The PDK used here is IHP SG13G2 with a modified .lib file: the timing, capacitance and power values were changed, while the .lef, .gds and wire RC files are unchanged. All results below are for the modified .lib, and differ from what the original PDK gives.

<file path="config.mk">
export PLATFORM = ihp-sg13g2
export DESIGN_NAME = serial_adder_unit
export DESIGN_NICKNAME = d
export VERILOG_FILES = /design/src/rtl/serial_adder_unit.sv
export SDC_FILE = /design/constraint.sdc
export NUM_CORES = 1
export LEC_CHECK = 0
export BUFFER_PORTS_ARGS = -buffer_cell sg13g2_buf_2
export CAP_MARGIN = 0
export CELL_PAD_IN_SITES_DETAIL_PLACEMENT = 0
export CELL_PAD_IN_SITES_GLOBAL_PLACEMENT = 1
export CORE_ASPECT_RATIO = 0.9
export CORE_MARGIN = 25
export CORE_UTILIZATION = 40
export CTS_BUF_LIST = sg13g2_buf_16
export CTS_CLUSTER_DIAMETER = 100
export DETAILED_ROUTE_END_ITERATION = 8
export LIB_FILES = /design/modified/sg13g2_stdcell_typ_1p20V_25C.lib
export PLACE_DENSITY = 0.72
export SLEW_MARGIN = 40
export SYNTH_ARGS = -nofsm -noshare
export SYNTH_HDL_FRONTEND = slang
export SYNTH_SLANG_ARGS = --single-unit
</file>
<file path="constraint.sdc">
create_clock -name clk -period 1.6 [get_ports clk]
set_input_delay 0.08 -clock clk [delete_from_list [all_inputs] [get_ports clk]]
set_output_delay 0.08 -clock clk [all_outputs]
set_load 0.005 [all_outputs]
</file>
<file path="src/rtl/serial_adder_unit.sv">
// Digit-serial adder: adds two WIDTH-bit operands DIGIT bits per clock through a
// rippled half/full-adder slice with a registered carry; optional carry-less XOR mode.
module serial_adder_unit #(
    parameter int WIDTH = 8,
    parameter int DIGIT = 1
) (
    input  logic             clk,
    input  logic             rst,
    input  logic             in_valid,
    output logic             in_ready,
    input  logic [WIDTH-1:0] in_a,
    input  logic [WIDTH-1:0] in_b,
    input  logic             in_mode,
    output logic             out_valid,
    input  logic             out_ready,
    output logic [WIDTH-1:0] out_sum,
    output logic             out_carry
);
    localparam int STEPS = WIDTH / DIGIT;
    localparam int CNT_W = (STEPS > 1) ? $clog2(STEPS) : 1;

    typedef enum logic [1:0] {IDLE, RUN, DONE} state_t;

    state_t           state_reg, state_next;
    logic [CNT_W-1:0] cnt_reg;
    logic             carry_reg;
    logic             mode_reg;
    logic [WIDTH-1:0] a_reg, b_reg, res_reg, res_next;
    logic [WIDTH-1:0] out_sum_reg;
    logic             out_carry_reg;
    logic [DIGIT:0]   chain;
    logic [DIGIT-1:0] digit_sum;
    logic             last_step;

    assign last_step = (cnt_reg == CNT_W'(STEPS - 1));
    assign chain[0]  = carry_reg;

    // One adder cell per bit of the digit; XOR mode kills every carry.
    generate
        for (genvar gi = 0; gi < DIGIT; gi++) begin : g_bit
            logic a_bit, b_bit, p_bit;
            assign a_bit         = a_reg[gi];
            assign b_bit         = b_reg[gi];
            assign p_bit         = a_bit ^ b_bit;
            assign digit_sum[gi] = p_bit ^ chain[gi];
            assign chain[gi+1]   = mode_reg ? 1'b0 : ((a_bit & b_bit) | (chain[gi] & p_bit));
        end
    endgenerate

    // Sum digits enter at the MSB end so the last digit lands in place.
    generate
        if (WIDTH > DIGIT) begin : g_shift
            assign res_next = {digit_sum, res_reg[WIDTH-1:DIGIT]};
        end else begin : g_single
            assign res_next = digit_sum;
        end
    endgenerate

    always_ff @(posedge clk or posedge rst) begin
        if (rst) begin
            state_reg <= IDLE;
        end else begin
            state_reg <= state_next;
        end
    end

    always_comb begin
        state_next = state_reg;
        case (state_reg)
            IDLE:    if (in_valid) state_next = RUN;
            RUN:     if (last_step) state_next = DONE;
            DONE:    if (out_ready) state_next = IDLE;
            default: state_next = IDLE;
        endcase
    end

    always_ff @(posedge clk or posedge rst) begin
        if (rst) begin
            cnt_reg       <= '0;
            carry_reg     <= 1'b0;
            mode_reg      <= 1'b0;
            a_reg         <= '0;
            b_reg         <= '0;
            res_reg       <= '0;
            out_sum_reg   <= '0;
            out_carry_reg <= 1'b0;
        end else begin
            case (state_reg)
                IDLE: begin
                    if (in_valid) begin
                        a_reg     <= in_a;
                        b_reg     <= in_b;
                        mode_reg  <= in_mode;
                        carry_reg <= 1'b0;
                        cnt_reg   <= '0;
                    end
                end
                RUN: begin
                    a_reg     <= a_reg >> DIGIT;
                    b_reg     <= b_reg >> DIGIT;
                    res_reg   <= res_next;
                    carry_reg <= chain[DIGIT];
                    cnt_reg   <= cnt_reg + CNT_W'(1);
                    if (last_step) begin
                        out_sum_reg   <= res_next;
                        out_carry_reg <= chain[DIGIT];
                    end
                end
                default: ;
            endcase
        end
    end

    assign in_ready  = (state_reg == IDLE);
    assign out_valid = (state_reg == DONE);
    assign out_sum   = out_sum_reg;
    assign out_carry = out_carry_reg;
endmodule

</file>
<file path="ihp-sg13g2_excerpts/config.mk">
# Excerpt of ihp-sg13g2/config.mk
# A value set with ?= is a default, which the design's own settings replace.
export DONT_USE_CELLS += \
sg13g2_lgcp_1 \
sg13g2_sighold \
sg13g2_slgcp_1 \
sg13g2_dfrbp_2
export IO_PLACER_V ?= Metal2
export IO_PLACER_H ?= Metal3
export MIN_ROUTING_LAYER    ?= Metal2
export MAX_ROUTING_LAYER    ?= Metal5
</file>
<file path="ihp-sg13g2_excerpts/tech.lef">
# Excerpt of ihp-sg13g2/lef/sg13g2_tech.lef
LAYER Metal2
  TYPE ROUTING ;
  DIRECTION VERTICAL ;
  PITCH 0.48 ;
  WIDTH 0.20 ;
END Metal2
LAYER Metal3
  TYPE ROUTING ;
  DIRECTION HORIZONTAL ;
  PITCH 0.42 ;
  WIDTH 0.20 ;
END Metal3
LAYER Metal4
  TYPE ROUTING ;
  DIRECTION VERTICAL ;
  PITCH 0.48 ;
  WIDTH 0.20 ;
END Metal4
LAYER Metal5
  TYPE ROUTING ;
  DIRECTION HORIZONTAL ;
  PITCH 0.42 ;
  WIDTH 0.20 ;
END Metal5
# Excerpt of ihp-sg13g2/lef/sg13g2_stdcell.lef
SITE CoreSite
  CLASS CORE ;
  SIZE 0.48 BY 3.78 ;
END CoreSite
</file>
<file path="ihp-sg13g2_excerpts/setRC.tcl">
# Excerpt of ihp-sg13g2/setRC.tcl
# Resistance in kohm and capacitance in pF, per um of wire. Final timing uses extracted values instead.
set_layer_rc -layer Metal2 -resistance 2.53519E-03 -capacitance 1.69121E-04
set_layer_rc -layer Metal3 -resistance 1.54329E-03 -capacitance 1.82832E-04
set_layer_rc -layer Metal4 -resistance 6.31424E-04 -capacitance 1.66454E-04
set_layer_rc -layer Metal5 -resistance 6.84051E-04 -capacitance 8.57431E-05
set_wire_rc -signal -resistance 2.07259E-03 -capacitance 1.73072E-04
set_wire_rc -clock -resistance 2.48603E-03 -capacitance 1.44812E-04
</file>
<file path="ihp-sg13g2_excerpts/modified/cells.lib">
/* modified .lib: these are not the original PDK's values */
/* Excerpt of the modified library that the flow read. Cells: for some kinds of gate, the type with
   the most instances after synthesis of run 1. Some cells of the worst setup path after layout of
   run 1 are included. Delay tables are given for some arcs of that path, cut to the rows and
   columns near its slews and loads. Where several tables fit an arc's edges, the slowest sets its
   delay; tables that set no delay on this path are left out. The other tables are samples, cut to
   their first index points. Other cells, attributes and tables are omitted. */
/* /design/modified/sg13g2_stdcell_typ_1p20V_25C.lib (modified) */
library (sg13g2_stdcell_typ_1p20V_25C) {
  delay_model : table_lookup;
  capacitive_load_unit (1,pf);
  leakage_power_unit : "1pW";
  time_unit : "1ns";
  voltage_unit : "1V";
  nom_voltage : 1.2;
  power_lut_template (POWER_7x7ds1) {
    variable_1 : input_transition_time;
    variable_2 : total_output_net_capacitance;
  }
  lu_table_template (TIMING_DELAY_7x7ds1) {
    variable_1 : input_net_transition;
    variable_2 : total_output_net_capacitance;
  }
  power_lut_template (passive_POWER_7x1ds1) {
    variable_1 : input_transition_time;
  }
  cell (sg13g2_a22oi_1) {
    area : 10.8486;
    cell_leakage_power : 133.31;
    pin (Y) {
      direction : "output";
      function : "!((A1*A2)+(B1*B2))";
      max_capacitance : 0.3;
      timing () {
        related_pin : "A1";
        timing_sense : negative_unate;
        timing_type : combinational;
        cell_rise (TIMING_DELAY_7x7ds1) {
          index_1 ("0.0186, 0.0966");
          index_2 ("0.001, 0.0234");
          values ( \
            "0.0556976, 0.191116", \
            "0.0844888, 0.225422" \
          );
        }
      }
    }
    pin (A1) {
      direction : "input";
      capacitance : 0.00400366;
    }
    pin (A2) {
      direction : "input";
      capacitance : 0.00399344;
    }
    pin (B1) {
      direction : "input";
      capacitance : 0.00391885;
    }
    pin (B2) {
      direction : "input";
      capacitance : 0.00388985;
    }
  }
  cell (sg13g2_and2_1) {
    area : 9.072;
    cell_leakage_power : 143.114;
    pin (X) {
      direction : "output";
      function : "(A*B)";
      max_capacitance : 0.3;
      timing () {
        related_pin : "A";
        timing_sense : positive_unate;
        timing_type : combinational;
        cell_rise (TIMING_DELAY_7x7ds1) {
          index_1 ("0.0186, 0.0966");
          index_2 ("0.001, 0.0234");
          values ( \
            "0.10475, 0.21343", \
            "0.15561, 0.265827" \
          );
        }
      }
    }
    pin (A) {
      direction : "input";
      capacitance : 0.00287309;
    }
    pin (B) {
      direction : "input";
      capacitance : 0.00286582;
    }
  }
  cell (sg13g2_buf_2) {
    area : 9.072;
    pin (X) {
      direction : "output";
      function : "A";
      max_capacitance : 0.6;
      timing () {
        related_pin : "A";
        timing_sense : positive_unate;
        timing_type : combinational;
        cell_rise (TIMING_DELAY_7x7ds1) {
          index_1 ("0.174, 0.3294");
          index_2 ("0.001, 0.0468, 0.078, 0.1296");
          values ( \
            "0.129506, 0.209472, 0.257634, 0.336823", \
            "0.168071, 0.252689, 0.300067, 0.378795" \
          );
        }
      }
    }
    pin (A) {
      direction : "input";
      capacitance : 0.00272403;
    }
  }
  cell (sg13g2_buf_4) {
    area : 14.5152;
    cell_leakage_power : 313.739;
    pin (X) {
      direction : "output";
      function : "A";
      max_capacitance : 1.2;
    }
    pin (A) {
      direction : "input";
      capacitance : 0.00385024;
    }
  }
  cell (sg13g2_dfrbpq_1) {
    area : 48.9888;
    cell_leakage_power : 755.564;
    pin (Q) {
      direction : "output";
      function : "IQ";
      max_capacitance : 0.3;
      timing () {
        related_pin : "CLK";
        timing_sense : non_unate;
        timing_type : rising_edge;
        cell_fall (TIMING_DELAY_7x7ds1) {
          index_1 ("0.0186, 0.0966");
          index_2 ("0.039, 0.0648");
          values ( \
            "0.275416, 0.339971", \
            "0.318211, 0.382732" \
          );
        }
      }
    }
    pin (CLK) {
      direction : "input";
      capacitance : 0.0026035;
      internal_power () {
        rise_power (passive_POWER_7x1ds1) {
          index_1 ("0.0186, 0.0966, 0.174");
          values ( \
            "0.0122619, 0.0118332, 0.0118625" \
          );
        }
      }
    }
    pin (D) {
      direction : "input";
      capacitance : 0.00133444;
    }
    pin (RESET_B) {
      direction : "input";
      capacitance : 0.00478146;
    }
    ff (IQ,IQN) {
      clear : "RESET_B'";
      clocked_on : "CLK";
      next_state : "D";
    }
  }
  cell (sg13g2_inv_1) {
    area : 5.4432;
    cell_leakage_power : 62.3732;
    pin (Y) {
      direction : "output";
      function : "!(A)";
      max_capacitance : 0.3;
      timing () {
        related_pin : "A";
        timing_sense : negative_unate;
        timing_type : combinational;
        cell_rise (TIMING_DELAY_7x7ds1) {
          index_1 ("0.0186, 0.0966, 0.174");
          index_2 ("0.001, 0.0234, 0.039");
          values ( \
            "0.0347543, 0.143476, 0.216552", \
            "0.0673184, 0.215271, 0.291258", \
            "0.0835862, 0.272141, 0.356991" \
          );
        }
      }
    }
    pin (A) {
      direction : "input";
      capacitance : 0.00263805;
    }
  }
  cell (sg13g2_mux2_1) {
    area : 18.144;
    cell_leakage_power : 192.144;
    pin (X) {
      direction : "output";
      function : "(!S*A0)+(S*A1)";
      max_capacitance : 0.3;
      internal_power () {
        related_pin : "S";
        rise_power (POWER_7x7ds1) {
          index_1 ("0.0186, 0.0966");
          index_2 ("0.001, 0.0234, 0.039");
          values ( \
            "0.0118906, 0.0123892, 0.0124252", \
            "0.0117709, 0.0122442, 0.0123207" \
          );
        }
      }
    }
    pin (A0) {
      direction : "input";
      capacitance : 0.00316983;
    }
    pin (A1) {
      direction : "input";
      capacitance : 0.00328846;
    }
    pin (S) {
      direction : "input";
      capacitance : 0.00575735;
    }
  }
  cell (sg13g2_mux2_2) {
    area : 19.9584;
    pin (X) {
      direction : "output";
      function : "(!S*A0)+(S*A1)";
      max_capacitance : 0.6;
      timing () {
        related_pin : "S";
        timing_sense : negative_unate;
        timing_type : combinational;
        when : "(A0 * !A1)";
        cell_fall (TIMING_DELAY_7x7ds1) {
          index_1 ("0.0186, 0.0966, 0.174");
          index_2 ("0.001, 0.0468, 0.078");
          values ( \
            "0.183954, 0.274337, 0.318078", \
            "0.222315, 0.312987, 0.356503", \
            "0.246818, 0.337267, 0.380975" \
          );
        }
      }
    }
    pin (A0) {
      direction : "input";
      capacitance : 0.00316017;
    }
    pin (A1) {
      direction : "input";
      capacitance : 0.00327781;
    }
    pin (S) {
      direction : "input";
      capacitance : 0.00574809;
    }
  }
  cell (sg13g2_nand2_1) {
    area : 7.2576;
    cell_leakage_power : 73.9335;
    pin (Y) {
      direction : "output";
      function : "!(A*B)";
      max_capacitance : 0.3;
      timing () {
        related_pin : "A";
        timing_sense : negative_unate;
        timing_type : combinational;
        cell_rise (TIMING_DELAY_7x7ds1) {
          index_1 ("0.0186, 0.0966, 0.174");
          index_2 ("0.001, 0.0234, 0.039");
          values ( \
            "0.0229452, 0.0877289, 0.131397", \
            "0.0441427, 0.130808, 0.176034", \
            "0.0547211, 0.164941, 0.215568" \
          );
        }
      }
    }
    pin (A) {
      direction : "input";
      capacitance : 0.00271277;
    }
    pin (B) {
      direction : "input";
      capacitance : 0.00279943;
    }
  }
  cell (sg13g2_nor2_2) {
    area : 10.8864;
    pin (Y) {
      direction : "output";
      function : "!(A+B)";
      max_capacitance : 0.3;
      timing () {
        related_pin : "A";
        timing_sense : negative_unate;
        timing_type : combinational;
        cell_rise (TIMING_DELAY_7x7ds1) {
          index_1 ("0.0186, 0.0966, 0.174");
          index_2 ("0.0234, 0.039");
          values ( \
            "0.175235, 0.250074", \
            "0.225882, 0.302034", \
            "0.265205, 0.345799" \
          );
        }
      }
    }
    pin (A) {
      direction : "input";
      capacitance : 0.00661578;
    }
    pin (B) {
      direction : "input";
      capacitance : 0.00638892;
    }
  }
  cell (sg13g2_nor2b_1) {
    area : 9.072;
    cell_leakage_power : 108.114;
    pin (Y) {
      direction : "output";
      function : "!(A+!B_N)";
      max_capacitance : 0.3;
    }
    pin (A) {
      direction : "input";
      capacitance : 0.00333277;
    }
    pin (B_N) {
      direction : "input";
      capacitance : 0.00258316;
    }
  }
  cell (sg13g2_o21ai_1) {
    area : 9.072;
    cell_leakage_power : 126.64;
    pin (Y) {
      direction : "output";
      function : "!((A1+A2)*B1)";
      max_capacitance : 0.3;
      timing () {
        related_pin : "A1";
        timing_sense : negative_unate;
        timing_type : combinational;
        cell_rise (TIMING_DELAY_7x7ds1) {
          index_1 ("0.0186, 0.0966");
          index_2 ("0.001, 0.0234, 0.039");
          values ( \
            "0.119646, 0.400292, 0.592461", \
            "0.170673, 0.458297, 0.650973" \
          );
        }
      }
      internal_power () {
        related_pin : "B1";
        rise_power (POWER_7x7ds1) {
          index_1 ("0.0186, 0.0966");
          index_2 ("0.001, 0.0234");
          values ( \
            "0.00157079, 0.00204713", \
            "0.00142854, 0.00182821" \
          );
        }
      }
    }
    pin (A1) {
      direction : "input";
      capacitance : 0.00387728;
    }
    pin (A2) {
      direction : "input";
      capacitance : 0.00384169;
    }
    pin (B1) {
      direction : "input";
      capacitance : 0.00369107;
    }
  }
  cell (sg13g2_or2_1) {
    area : 9.072;
    cell_leakage_power : 118.342;
    pin (X) {
      direction : "output";
      function : "(A+B)";
      max_capacitance : 0.3;
      timing () {
        related_pin : "B";
        timing_sense : positive_unate;
        timing_type : combinational;
        cell_rise (TIMING_DELAY_7x7ds1) {
          index_1 ("0.174, 0.3294, 0.6408");
          index_2 ("0.001, 0.0234, 0.039");
          values ( \
            "0.126118, 0.204701, 0.255374", \
            "0.160784, 0.243427, 0.293849", \
            "0.208073, 0.299835, 0.349848" \
          );
        }
      }
    }
    pin (A) {
      direction : "input";
      capacitance : 0.00288844;
    }
    pin (B) {
      direction : "input";
      capacitance : 0.00268763;
    }
  }
  cell (sg13g2_xnor2_1) {
    area : 14.5152;
    cell_leakage_power : 225.93;
    pin (Y) {
      direction : "output";
      function : "!(A^B)";
      max_capacitance : 0.3;
      timing () {
        related_pin : "A";
        timing_sense : non_unate;
        timing_type : combinational;
        cell_rise (TIMING_DELAY_7x7ds1) {
          index_1 ("0.0186, 0.0966, 0.174");
          index_2 ("0.001, 0.0234");
          values ( \
            "0.0674512, 0.231155", \
            "0.101603, 0.271043", \
            "0.122819, 0.305495" \
          );
        }
      }
    }
    pin (A) {
      direction : "input";
      capacitance : 0.00550935;
    }
    pin (B) {
      direction : "input";
      capacitance : 0.00498654;
    }
  }
}
</file>
# results with the modified .lib
**Use of the excerpt's cells after synthesis of run 1**

Instances and area:

| cell type | number | area of all instances (µm²) |
|---|---|---|
| mux2_1 | 41 | 743.9 |
| dfrbpq_1 | 39 | 1910.6 |
| o21ai_1 | 11 | 99.8 |
| mux2_2 | 5 | 99.8 |
| nand2_1 | 5 | 36.3 |
| buf_4 | 4 | 58.1 |
| nor2b_1 | 4 | 36.3 |
| inv_1 | 4 | 21.8 |
| or2_1 | 3 | 27.2 |
| xnor2_1 | 2 | 29.0 |
| a22oi_1 | 2 | 21.7 |
| nor2_2 | 1 | 10.9 |
| and2_1 | 1 | 9.1 |
| buf_2 | 1 | 9.1 |
| other types (6) | 11 | 147.0 |
| all cells | 134 | 3260.4 |

**Slew, load and delay along the final worst setup path of run 1**

Extracted parasitics: loads include the wires, and delays are computed at the effective capacitance, not at the whole load.

- Path kind: register -> register
- Clock arrival at the launching flip-flop: 0.1765 ns

Arcs:

| cell type | timing arc | edges | wire delay to the input (ns) | input slew (ns) | fanout | output load (pF) | cell delay (ns) |
|---|---|---|---|---|---|---|---|
| dfrbpq_1 | CLK to Q | rise to fall | 0.0000 | 0.0236 | 8 | 0.0399 | 0.2802 |
| nor2_2 | A to Y | fall to rise | 0.0002 | 0.1436 | 5 | 0.0254 | 0.2600 |
| or2_1 | B to X | rise to rise | 0.0003 | 0.2096 | 6 | 0.0353 | 0.2520 |
| buf_2 | A to X | rise to rise | 0.0003 | 0.1743 | 8 | 0.0578 | 0.2263 |
| mux2_2 | S to X | rise to fall | 0.0006 | 0.1377 | 1 | 0.0024 | 0.2380 |

- Arrival: 1.4345 ns
- Data required time: 1.6427 ns
- Setup slack: 0.2082 ns

# results with the modified .lib
==> metrics list, run 1 <==
- The worst setup path is launched from a register.
- Worst slack after detailed placement: 0.1835 ns
- Number of antenna violations at the first check in global routing: 0
- The detailed router finished its first iteration with 48 violations.
- The flow ran to the end, and the final reports show no timing, DRC or antenna violations.
* Clock slew at the register clock pins of the worst setup and hold paths: 0.02 ns
- At the end of routability-driven placement, the weighted congestion stood at 0.4900.
- Global route total overflow: 0
- Of all nets on the critical path, the largest fanout is 8.
- Library cell occupying the most area in the post-synthesis netlist: sg13g2_dfrbpq_1
- Internal power contribution: 0.003657 W
- Slowest cell on crit path: sg13g2_dfrbpq_1
- Flop and latch count out of synthesis: 39
* RSZ-0062 raised after global routing: false
- Between clock sinks in the finished design, the worst skew comes to 0.003724 ns.
* Placed standard-cell area: 3527 um^2
- Top cell type's share of synthesized area: 58.60%
* Number of buffers created by CTS: 9
* IR Drop Worst-Case VDD: 6.322 mV
- Relative contribution of combinational cells to total power: 25.5%
- Summing every instance area after synthesis gives 3260 um^2.
* Largest delay contributor family on the critical path: simple AND/OR/NAND/NOR gates
- Setup fix buffers added after clock tree synthesis: 0
* Final critical-path share of the clock period: 86.99%
- YS warnings: 1
- By count the netlist is led by 41 x sg13g2_mux2_1, 39 x sg13g2_dfrbpq_1, 11 x sg13g2_o21ai_1.
- Detail Placement HPWL: 4005 um
- Among all flip-flop cells after synthesis, the most frequent one is sg13g2_dfrbpq_1.
- Leading post-synthesis cells by cell area: sg13g2_dfrbpq_1 59%, sg13g2_mux2_1 23%, sg13g2_mux2_2 3.1%
- The filler cells instantiated in the layout total 438.
- Max incr delay on CP: 0.28 ns
* Worst Path Required: 1.64 ns
- Final critical-path setup slack: 0.2082 ns
- The analysis attributes to net switching a power of 0.0008571 W.
* Initial core utilization: 41.46%
- Inserted tap cell count: 0
- The number of global-route vias before repair came to 1231.
* Post-route minimum period: 1.392 ns
- After detailed routing, the average wire length per cell comes to 28.49 um.
* Top-level I/O count: 32
* Post-synthesis to final-layout area growth: 20.87%
- In this run the horizontal extent of the chip is 145.2 um.
* CTS tree: done
* Endpoint arrival time on the critical path: 1.43 ns
* Nets: 205
* Routed via count divided by cell count: 5.885
- Kind of path behind the tightest hold check: in -> reg
* Area inside the core boundary: 7864 um^2
- On the final layout, the worst hold slack is 0.1143 ns.
- Sequential-to-total area share from yosys stat: 58.60%
- After synthesis, the mean cell area works out to 24.33 um^2.
- For this run, design rule violations remaining after detail routing come to 0.
* Number of placement rows: 22
- For the pin with the worst max-slew slack, the measured transition is 0.2712 ns.
- Resize count post-CTS: 0
- Clock latency on the worst-skew pair: 0.18 ns
* Count leader, synth: sg13g2_mux2_1
* Number of diodes: 0
- Walking the worst path, the cells encountered are nor2_2, or2_1, buf_2, mux2_2.
- Chip height: 135.7 um
* Clock root buffer: sg13g2_buf_16
- When the netlist entered floorplanning its net count stood at 155.
- Count of hold-fix buffers inserted at cts: 0
- The number of max-fanout violations in the final report is 0.
* Ratio of cells with drive above 1 in the final layout: 27.32%
- The netlist uses 20 different library cells.
- Setup violations remaining at the end of the flow were counted as 0.
- The clock passes through at most 2 buffers.
- Type of the worst setup path: reg -> reg
- Share of total power consumed by net switching: 18.99%
- Die Footprint: 19690 um^2
- The analysis attributes to cell leakage a power of 251.3 nW.
* Sequential Power Share: 52.1%
- The final-report hold violation count was 0.
- The tree built by TritonCTS fans out to 39 sinks.
- During placement, the flow inserted port buffers numbering 31.
* Fmax: 0.7185 GHz
- Global-route usage over all layers: 3.831%
* Power Dens Cells: 1145 nW/um^2
- Slew Viols, Final: 0
* Slew Limit Headroom: 89.18%
* Sum Neg Setup Slack: 0 ns
* Count of H-tree levels built during CTS: 3
- Power share of the clock group: 22.5%
* Design Area, Final: 3941 um^2
- Total wirelength of the detailed-routed design: 5213 um
- Reported max-cap violation count: 0
- Global-route wire length before repair: 8186 um
- Detailed-routing iteration count for the pre-antenna-repair pass: 3
- The worst setup path is captured at a register.
* Number of buffers and inverters on the critical path: 1
- The detail route stage leaves a number of antenna-violating nets equal to 0.
- Maximum number of pins on one net before global-route repair: 9
- The cell count after synthesis came out at 134.
- Vias: 1077
layout make-up:
type	instances	area, um^2	share of cell area [%]
sequential	39	1911	48.48
timing repair buffer	46	402.8	10.22
clock inverter	1	5.443	0.1381
clock buffer	9	408.2	10.36
inverter	4	21.77	0.5525
multi-input combinational	84	1192	30.25
worst reg2reg max path, delay by kind of cell, from the launching register on:
kind | cells | stage delay, ns
AND/OR/NAND/NOR | 2 | 0.51
flip-flops | 1 | 0.28
multiplexers | 1 | 0.24
buffers and inverters | 1 | 0.23
routing by layer:
layer	wire length [um]	share of wire (%)	global-route usage [%]	up-vias
Metal5	0	0	0	-
Metal4	6	0.12	0	0
Metal3	2321	45	5.955	2
Metal2	2885	55	9.900	477
Metal1	-	-	-	598
cell families after synthesis:
kind of cell              Yosys count  share of synthesized area [%]
xor gates and xnor gates            2                         0.8904
AOI/OAI and AO/OA                  15                          4.283
buffers and inverters              11                          4.842
DFF                                39                          58.60
and+or+nand+nor                    21                          5.509
muxes                              46                          25.88
placed cells by master (no fill, tap or decap):
cell,n
sg13g2_mux2_1,41
sg13g2_dfrbpq_1,39
sg13g2_buf_2,34
sg13g2_o21ai_1,11
sg13g2_buf_1,11
sg13g2_buf_16,9
sg13g2_inv_1,5
sg13g2_nand2_1,5
sg13g2_mux2_2,5
sg13g2_nor2b_1,4
sg13g2_nand2b_1,3
sg13g2_or2_1,3
sg13g2_nor2_1,3
sg13g2_a21oi_1,2
sg13g2_xnor2_1,2
sg13g2_a22oi_1,2
sg13g2_nor2_2,1
sg13g2_nand4_1,1
sg13g2_and2_1,1
sg13g2_buf_4,1
worst paths after layout:
kind | startpoint | to | slack (ns) | depth (start not counted)
setup / recovery | state_reg[0] | b_reg[4] | 0.21 | 4
hold / removal | out_ready | state_reg[1] | 0.11 | 3
setup reg to reg | state_reg[0] | b_reg[4] | 0.21 | 4
hold reg to reg | out_sum[6] | out_sum[6] | 0.36 | 1
max in group asynchronous | rst | res_reg[7] | 0.89 | 4
min in group asynchronous | rst | cnt_reg[2] | 0.31 | 2
power groups by stage:
stage	Clock, W	Combinational (W)	Sequential (W)
floorplan	0	0.00102	0.00232
global placement	0	0.00114	0.00235
detailed placement	0	0.00117	0.00237
CTS	0.00104	0.00117	0.00236
global route	0.00107	0.00126	0.00240
finish	0.00102	0.00115	0.00235
stage by stage:
| stage | util [%] | cells | total power (W) |
|---|---|---|---|
| 3_5_place_dp | 44.85 | 173 | 0.003536 |
| 6_report | 50.12 | 183 | 0.004514 |
| 2_1_floorplan | - | 134 | 0.003330 |
| 4_1_cts | 50.12 | 183 | 0.004571 |
| 5_1_grt | 50.12 | 183 | 0.004727 |
| 3_3_place_gp | 44.85 | 173 | 0.003491 |
(Power assumes the default switching activity.)
==> inputs of run 2 (changes only) <==
--- a/config.mk
+++ b/config.mk
@@ -7,7 +7,7 @@
 export LEC_CHECK = 0
 export BUFFER_PORTS_ARGS = -buffer_cell sg13g2_buf_2
 export CAP_MARGIN = 0
-export CELL_PAD_IN_SITES_DETAIL_PLACEMENT = 0
+export CELL_PAD_IN_SITES_DETAIL_PLACEMENT = 1
 export CELL_PAD_IN_SITES_GLOBAL_PLACEMENT = 1
 export CORE_ASPECT_RATIO = 0.9
 export CORE_MARGIN = 25
# results with the modified .lib
==> run 2 against run 1 <==
Flip-flop and latch count stayed put. Worst hold slack hardly changed. Register-to-register slack lost 0.05 ns. Clock skew down 0.0010 ns. Routed wire length is 7.9% higher. Critical endpoint is now a_reg[7]. Highest routed layer unchanged.
==> metrics list, run 2 (synthesis gave the netlist of run 1 again) <==
* Result of the run: finished clean
- The number of max-fanout violations in the final report is 0.
- Area occupied by multi-input gates: 1192 um^2
- Summed over all nets, wire length on Metal4 after detailed routing comes to 10 um.
- The number of antenna diodes in the final layout is 0.
- The smallest clock period supported by the final layout is computed as 1.440 ns.
- For the worst-skew pair, the clock arrives at the later sink with an insertion delay of 0.18 ns.
* Count of routing violations after the opening detailed-route iteration: 66
- Die Footprint: 19690 um^2
* Type of the worst setup path: reg -> reg
- Category of the worst setup path launch point: register
- In this run the critical register-to-register path is captured at a_reg[7].
- Antenna viol nets, final: 0
- Kind of path behind the tightest hold check: in -> reg
- Sink count of the clock tree: 39
* Number of global-route vias before repair: 1287
- Clock slew at the register clock pins of the worst setup and hold paths: 0.02 ns
- Nets: 205
- Using the TritonRoute via totals, the vias-per-cell ratio works out to 6.164.
- Global-route usage over all layers: 4.182%
- After clock tree synthesis, the flow added hold-fix buffers numbering 0.
- Static Leakage: 239.0 nW
- Length of routed Metal3 wiring: 2383 um
- IR Drop Worst-Case VDD: 8.597 mV
* Number of antenna violations at the first check in global routing: 0
- Once the floorplan was initialized, standard cells occupied 41.46% of the core.
- Global route total overflow: 0
* Slew Viols, Final: 0
- Post-synthesis to final-layout area growth: 20.87%
- Tracing the worst setup path back leads to its startpoint at state_reg[1].
- Transition time at the pin with the least slew margin: 0.3017 ns
* Worst Path Required: 1.58 ns
- Reported max-cap violation count: 0
- IO Port Bufs: 31
- Top-level I/O count: 32
- Endpoint arrival time on the critical path: 1.42 ns
* Maximum number of buffers from clock root to sink: 2
- Setup repair after global routing left no endpoint under its margin.
* Inserted tap cell count: 0
* Clock root buffer: sg13g2_buf_16
- CTS built an H-tree with a depth of 3.
- Summed over all nets, the half-perimeter wirelength after detailed placement is 4370 um.
- In this run the post-CTS setup repair buffer count came out at 0.
* Worst setup path end: a_reg[7]
* Sum Neg Setup Slack: 0 ns
- Derived from the worst setup path, the maximum achievable clock frequency is 0.6946 GHz.
- STA classifies the critical path endpoint as a register.
* Slew Limit Headroom: 87.97%
- Routability-driven placement finished with a final weighted congestion of 0.4900.
* Filler cell count in the final layout: 483
- Of the available clock period, the critical path in the final layout requires 89.98%.
- The clock arrives with 0.002720 ns of skew.
* Chip height: 135.7 um
- The first global-routing pass estimated 8776 um of wire.
- DRC violations left: 0
- For this design the ratio of total power to cell area is 1152 nW/um^2.
- Wires add up to 5623 um.
* Final hold violation count: 0
- The total area inside the core boundary comes to 7864 um^2.
- Resize count post-CTS: 0
- FF-to-FF path depth: 5
* Biggest fanout along the worst timing path: 6
* Detailed-route wire length per cell: 30.73 um
- Number of buffers created by CTS: 9
- The sequential cells in the finished layout cover a total of 1911 um^2.
- The floorplan has 22 rows.
- The worst register-to-register path begins at state_reg[1].
- Die span in x: 145.2 um
- Vias: 1128
- Commonest cells after routing, fill and taps aside: 41 x sg13g2_mux2_1, 39 x sg13g2_dfrbpq_1, 34 x sg13g2_buf_2
- Setup slack of the most critical reg-to-reg path: 0.16 ns
- Endpoints failing setup: 0
* Total power consumption of the routed design: 0.004542 W
- Leaving out fill and tap cells, the most frequent cell in the layout is sg13g2_mux2_1.
- Maximum number of pins on one net before global-route repair: 9
- TritonCTS built the clock tree.
- Before antenna repair, the detailed router went through 4 iterations.
- Cells with a size suffix above 1 make up 27.32% of the layout.
* Metal2 wire length: 3229 um
## run 2: cell counts in the layout (fill, tap and decap cells not counted)
Identical to the previous run, type by type.
## run 2: report_power, final
| group | total (W) | internal (W) | switching (W) |
|---|---|---|---|
| Combinational | 0.00116 | 0.000790 | 0.000369 |
| Clock | 0.00102 | 0.000711 | 0.000306 |
| Sequential | 0.00236 | 0.00216 | 0.000209 |
## run 2: worst min-delay path by stage
stage                         start           end  depth (start not counted)
after CTS                 out_ready  state_reg[1]                          3
after global placement    out_ready  state_reg[1]                          3
after detailed placement  out_ready  state_reg[1]                          3
after global routing      out_ready  state_reg[1]                          3
final                     out_ready  state_reg[1]                          3
after floorplan           out_ready  state_reg[1]                          2
## run 2: through the flow
stage | hold slack, ns | setup WS [ns] | instance area (um^2) | util, % | std cells
global route | 0.1151 | 0.05968 | 3941 | 50.12 | 183
floorplan | 0.2169 | 0.1641 | 3260 | - | 134
finish | 0.1143 | 0.1604 | 3941 | 50.12 | 183
detailed placement | 0.3028 | 0.1883 | 3527 | 44.85 | 173
global placement | 0.2937 | 0.2236 | 3527 | 44.85 | 173
CTS | 0.1106 | 0.1770 | 3941 | 50.12 | 183
## run 2: per-layer routing
layer	global-route usage, %	vias up	part of all wire (%)
Metal5	0	-	0
Metal4	0	0	0.18
Metal3	5.990	5	42
Metal2	11.50	522	57
Metal1	-	601	-
## run 2: layout make-up
cell class	instances	area share, %
clock inverter	1	0.1381
timing repair buffer	46	10.22
sequential	39	48.48
inverter	4	0.5525
multi-input combinational	84	30.25
clock buffer	9	10.36
## run 2: critical path, cell delays in order (launching register included)
cell and delay (ns):
sg13g2_dfrbpq_1 0.24, sg13g2_buf_1 0.15, sg13g2_buf_1 0.15, sg13g2_nor2b_1 0.29, sg13g2_a22oi_1 0.16, sg13g2_o21ai_1 0.26
==> inputs of run 3 (changes only) <==
--- a/config.mk
+++ b/config.mk
@@ -17,6 +17,7 @@
 export DETAILED_ROUTE_END_ITERATION = 8
 export LIB_FILES = /design/modified/sg13g2_stdcell_typ_1p20V_25C.lib
 export PLACE_DENSITY = 0.72
+export REMOVE_ABC_BUFFERS = 1
 export SLEW_MARGIN = 40
 export SYNTH_ARGS = -nofsm -noshare
 export SYNTH_HDL_FRONTEND = slang
# results with the modified .lib
==> run 3 against run 2 <==
Design area shrank 0.28%. First-iteration DRC count decreased by 42%. Global-route usage is 0.28 points lower. Register-to-register slack improved by 0.11 ns. Highest routed layer is now Metal3.
==> metrics list, run 3 (synthesis gave the netlist of run 1 again) <==
- Of the total power, registers draw 52.1%.
- Worst-path cell chain: nor2_2, or2_1, buf_2, mux2_1
- Global routing consumed, over all layers together, 3.907% of the routing resources.
* Total power consumption of the routed design: 0.004530 W
- The tightest hold path in the finished design has a slack of 0.1245 ns.
- Counting cells, the worst reg-to-reg path comes to 4.
- At the worst endpoint, the required time is 1.64 ns.
* Final critical-path share of the clock period: 82.83%
- After clock tree synthesis, the clock-pin slew on the worst setup and hold paths is 0.02 ns.
- Count of routing violations after the opening detailed-route iteration: 38
- Weighted congestion at the end of routability-driven global placement: 0.5053
- During I/O placement, the number of pins put on the boundary was 32.
- Subtracting the final worst setup slack from the clock period gives 1.325 ns.
* Type of the worst setup path: reg -> reg
- Number of buffers created by CTS: 9
- Post-synthesis to final-layout area growth: 20.53%
- Measured along the x axis, the die boundary spans 145.2 um.
- Setup repair after global routing left no endpoint under its margin.
- CTS tree: done
- Setup violations remaining at the end of the flow were counted as 0.
- Total wirelength of the detailed-routed design: 5291 um
* Reported max-cap violation count: 0
* Transition time at the pin with the least slew margin: 0.2806 ns
- Buffers placed on the I/O ports in this run total 31.
* Setup fix buffers added after clock tree synthesis: 0
- Maximum number of buffers from clock root to sink: 2
* Relative contribution of combinational cells to total power: 25.5%
- Number of antenna violations at the first check in global routing: 0
- Tap insertion was completed with 0 tapcells.
- Count of hold-fix buffers inserted at cts: 0
* Kind of path behind the tightest hold check: in -> reg
- The final-report hold violation count came to 0.
- For this design the ratio of total power to cell area is 1153 nW/um^2.
- The critical path starts at state_reg[0].
- For this configuration, the core starts out at a cell density of 41.46%.
* Number of placement rows: 22
- In this run the worst path has a maximum fanout of 8.
* Most common cell after layout, fill and taps aside: sg13g2_mux2_1
- The core region is 7864 um^2.
- In the routed design, unresolved DRC markers number 0.
- Post-CTS repair changed the size of 0 cells.
* Maximum clock skew at final layout: 0.002056 ns
- IR Drop Worst-Case VDD: 5.068 mV
* Maximum number of pins on one net before global-route repair: 9
- Largest delay contributor family on the critical path: simple AND/OR/NAND/NOR gates
- The worst register-to-register path begins at state_reg[0].
* Global route total overflow: 0
- Slowest cell on crit path: sg13g2_or2_1
- Setup slack of the most critical reg-to-reg path: 0.27 ns
- In this design, the stage delay of the slowest critical-path cell is 0.29 ns.
* Clock latency on the worst-skew pair: 0.18 ns
- After detailed routing, the average wire length per cell comes to 29.07 um.
- In this run switching power makes up 19.28% of total power.
- Fmax: 0.7545 GHz
- Number of buffers and inverters on the critical path: 1
* Detailed-routing iteration count for the pre-antenna-repair pass: 4
- In this run the static leakage power is 240.4 nW.
- Sink count of the clock tree: 39
- Worst setup path end: a_reg[2]
* Slew Limit Headroom: 88.81%
- Power share of the clock group: 22.4%
- The detail route stage leaves a number of antenna-violating nets equal to 0.
- Endpoint arrival time on the critical path: 1.37 ns
* Detail Placement HPWL: 4116 um
* Clock root buffer: sg13g2_buf_16
- Slew Viols, Final: 0
- Vias: 1094
- Sum Neg Setup Slack: 0 ns
* Chip height: 135.7 um
- Die Footprint: 19690 um^2
- Worst setup EP type: register
- The H-tree was split into 3 levels.
- Cell internal power was estimated by the tool at 0.003656 W.
- The number of max-fanout violations in the final report is 0.
* Category of the worst setup path launch point: register
* Number of global-route vias before repair: 1257
- In the layout the commonest cells are 41 x sg13g2_mux2_1, 39 x sg13g2_dfrbpq_1, 32 x sg13g2_buf_2.
- Routed via count divided by cell count: 6.011
- Switching power of the nets: 0.0008735 W
- Number of diodes: 0
- Result of the run: finished clean
* Nets: 204
- R2R Path End: a_reg[2]
* Critical path depth: 4
* Global-route wire length before repair: 8251 um
- Of the cells placed in the final design, the portion with a size suffix greater than 1 is 26.37%.
run 3: per-stage QoR:
step           setup slack (ns)  cells  area, um^2  utilization (%)
2_1_floorplan           0.07735    127        3124                -
3_3_place_gp             0.2920    172        3516            44.72
3_5_place_dp             0.2573    172        3516            44.72
4_1_cts                  0.2540    182        3930            49.98
5_1_grt                  0.1514    182        3930            49.98
6_report                 0.2747    182        3930            49.98
run 3: power groups by stage:
stage / Combinational, W / Clock, W / Sequential [W]
6_report: 0.00116 / 0.00101 / 0.00236
5_1_grt: 0.00125 / 0.00106 / 0.00241
4_1_cts: 0.00117 / 0.00103 / 0.00237
3_5_place_dp: 0.00117 / 0 / 0.00238
2_1_floorplan: 0.000946 / 0 / 0.00232
3_3_place_gp: 0.00114 / 0 / 0.00236
run 3: cell type report:
cell class / instances / area (um^2)
clock buffer: 9 / 408.2
fill: 482 / 3934
clock inverter: 1 / 5.443
sequential: 39 / 1911
multi-input combinational: 84 / 1192
timing repair buffer: 45 / 391.9
inverter: 4 / 21.77
run 3: worst min-delay path by stage:
stage,from,to,cells past startpoint
after global routing,in_mode,mode_reg,2
after CTS,in_mode,mode_reg,2
after global placement,out_ready,state_reg[1],3
after detailed placement,in_mode,mode_reg,2
final,out_ready,state_reg[1],3
after floorplan,out_ready,state_reg[1],2
run 3: metal layers:
metal | wire, um | up-vias | global-route usage, %
Metal2 | 2972 | 497 | 9.947
Metal5 | 0 | - | 0
Metal1 | - | 597 | -
Metal4 | 0 | 0 | 0
Metal3 | 2318 | 0 | 6.184
run 3: worst min-delay path: stages:
cell	delay, ns
sg13g2_buf_2	0.06
sg13g2_nand2b_1	0.07
sg13g2_nand2b_1	0.05
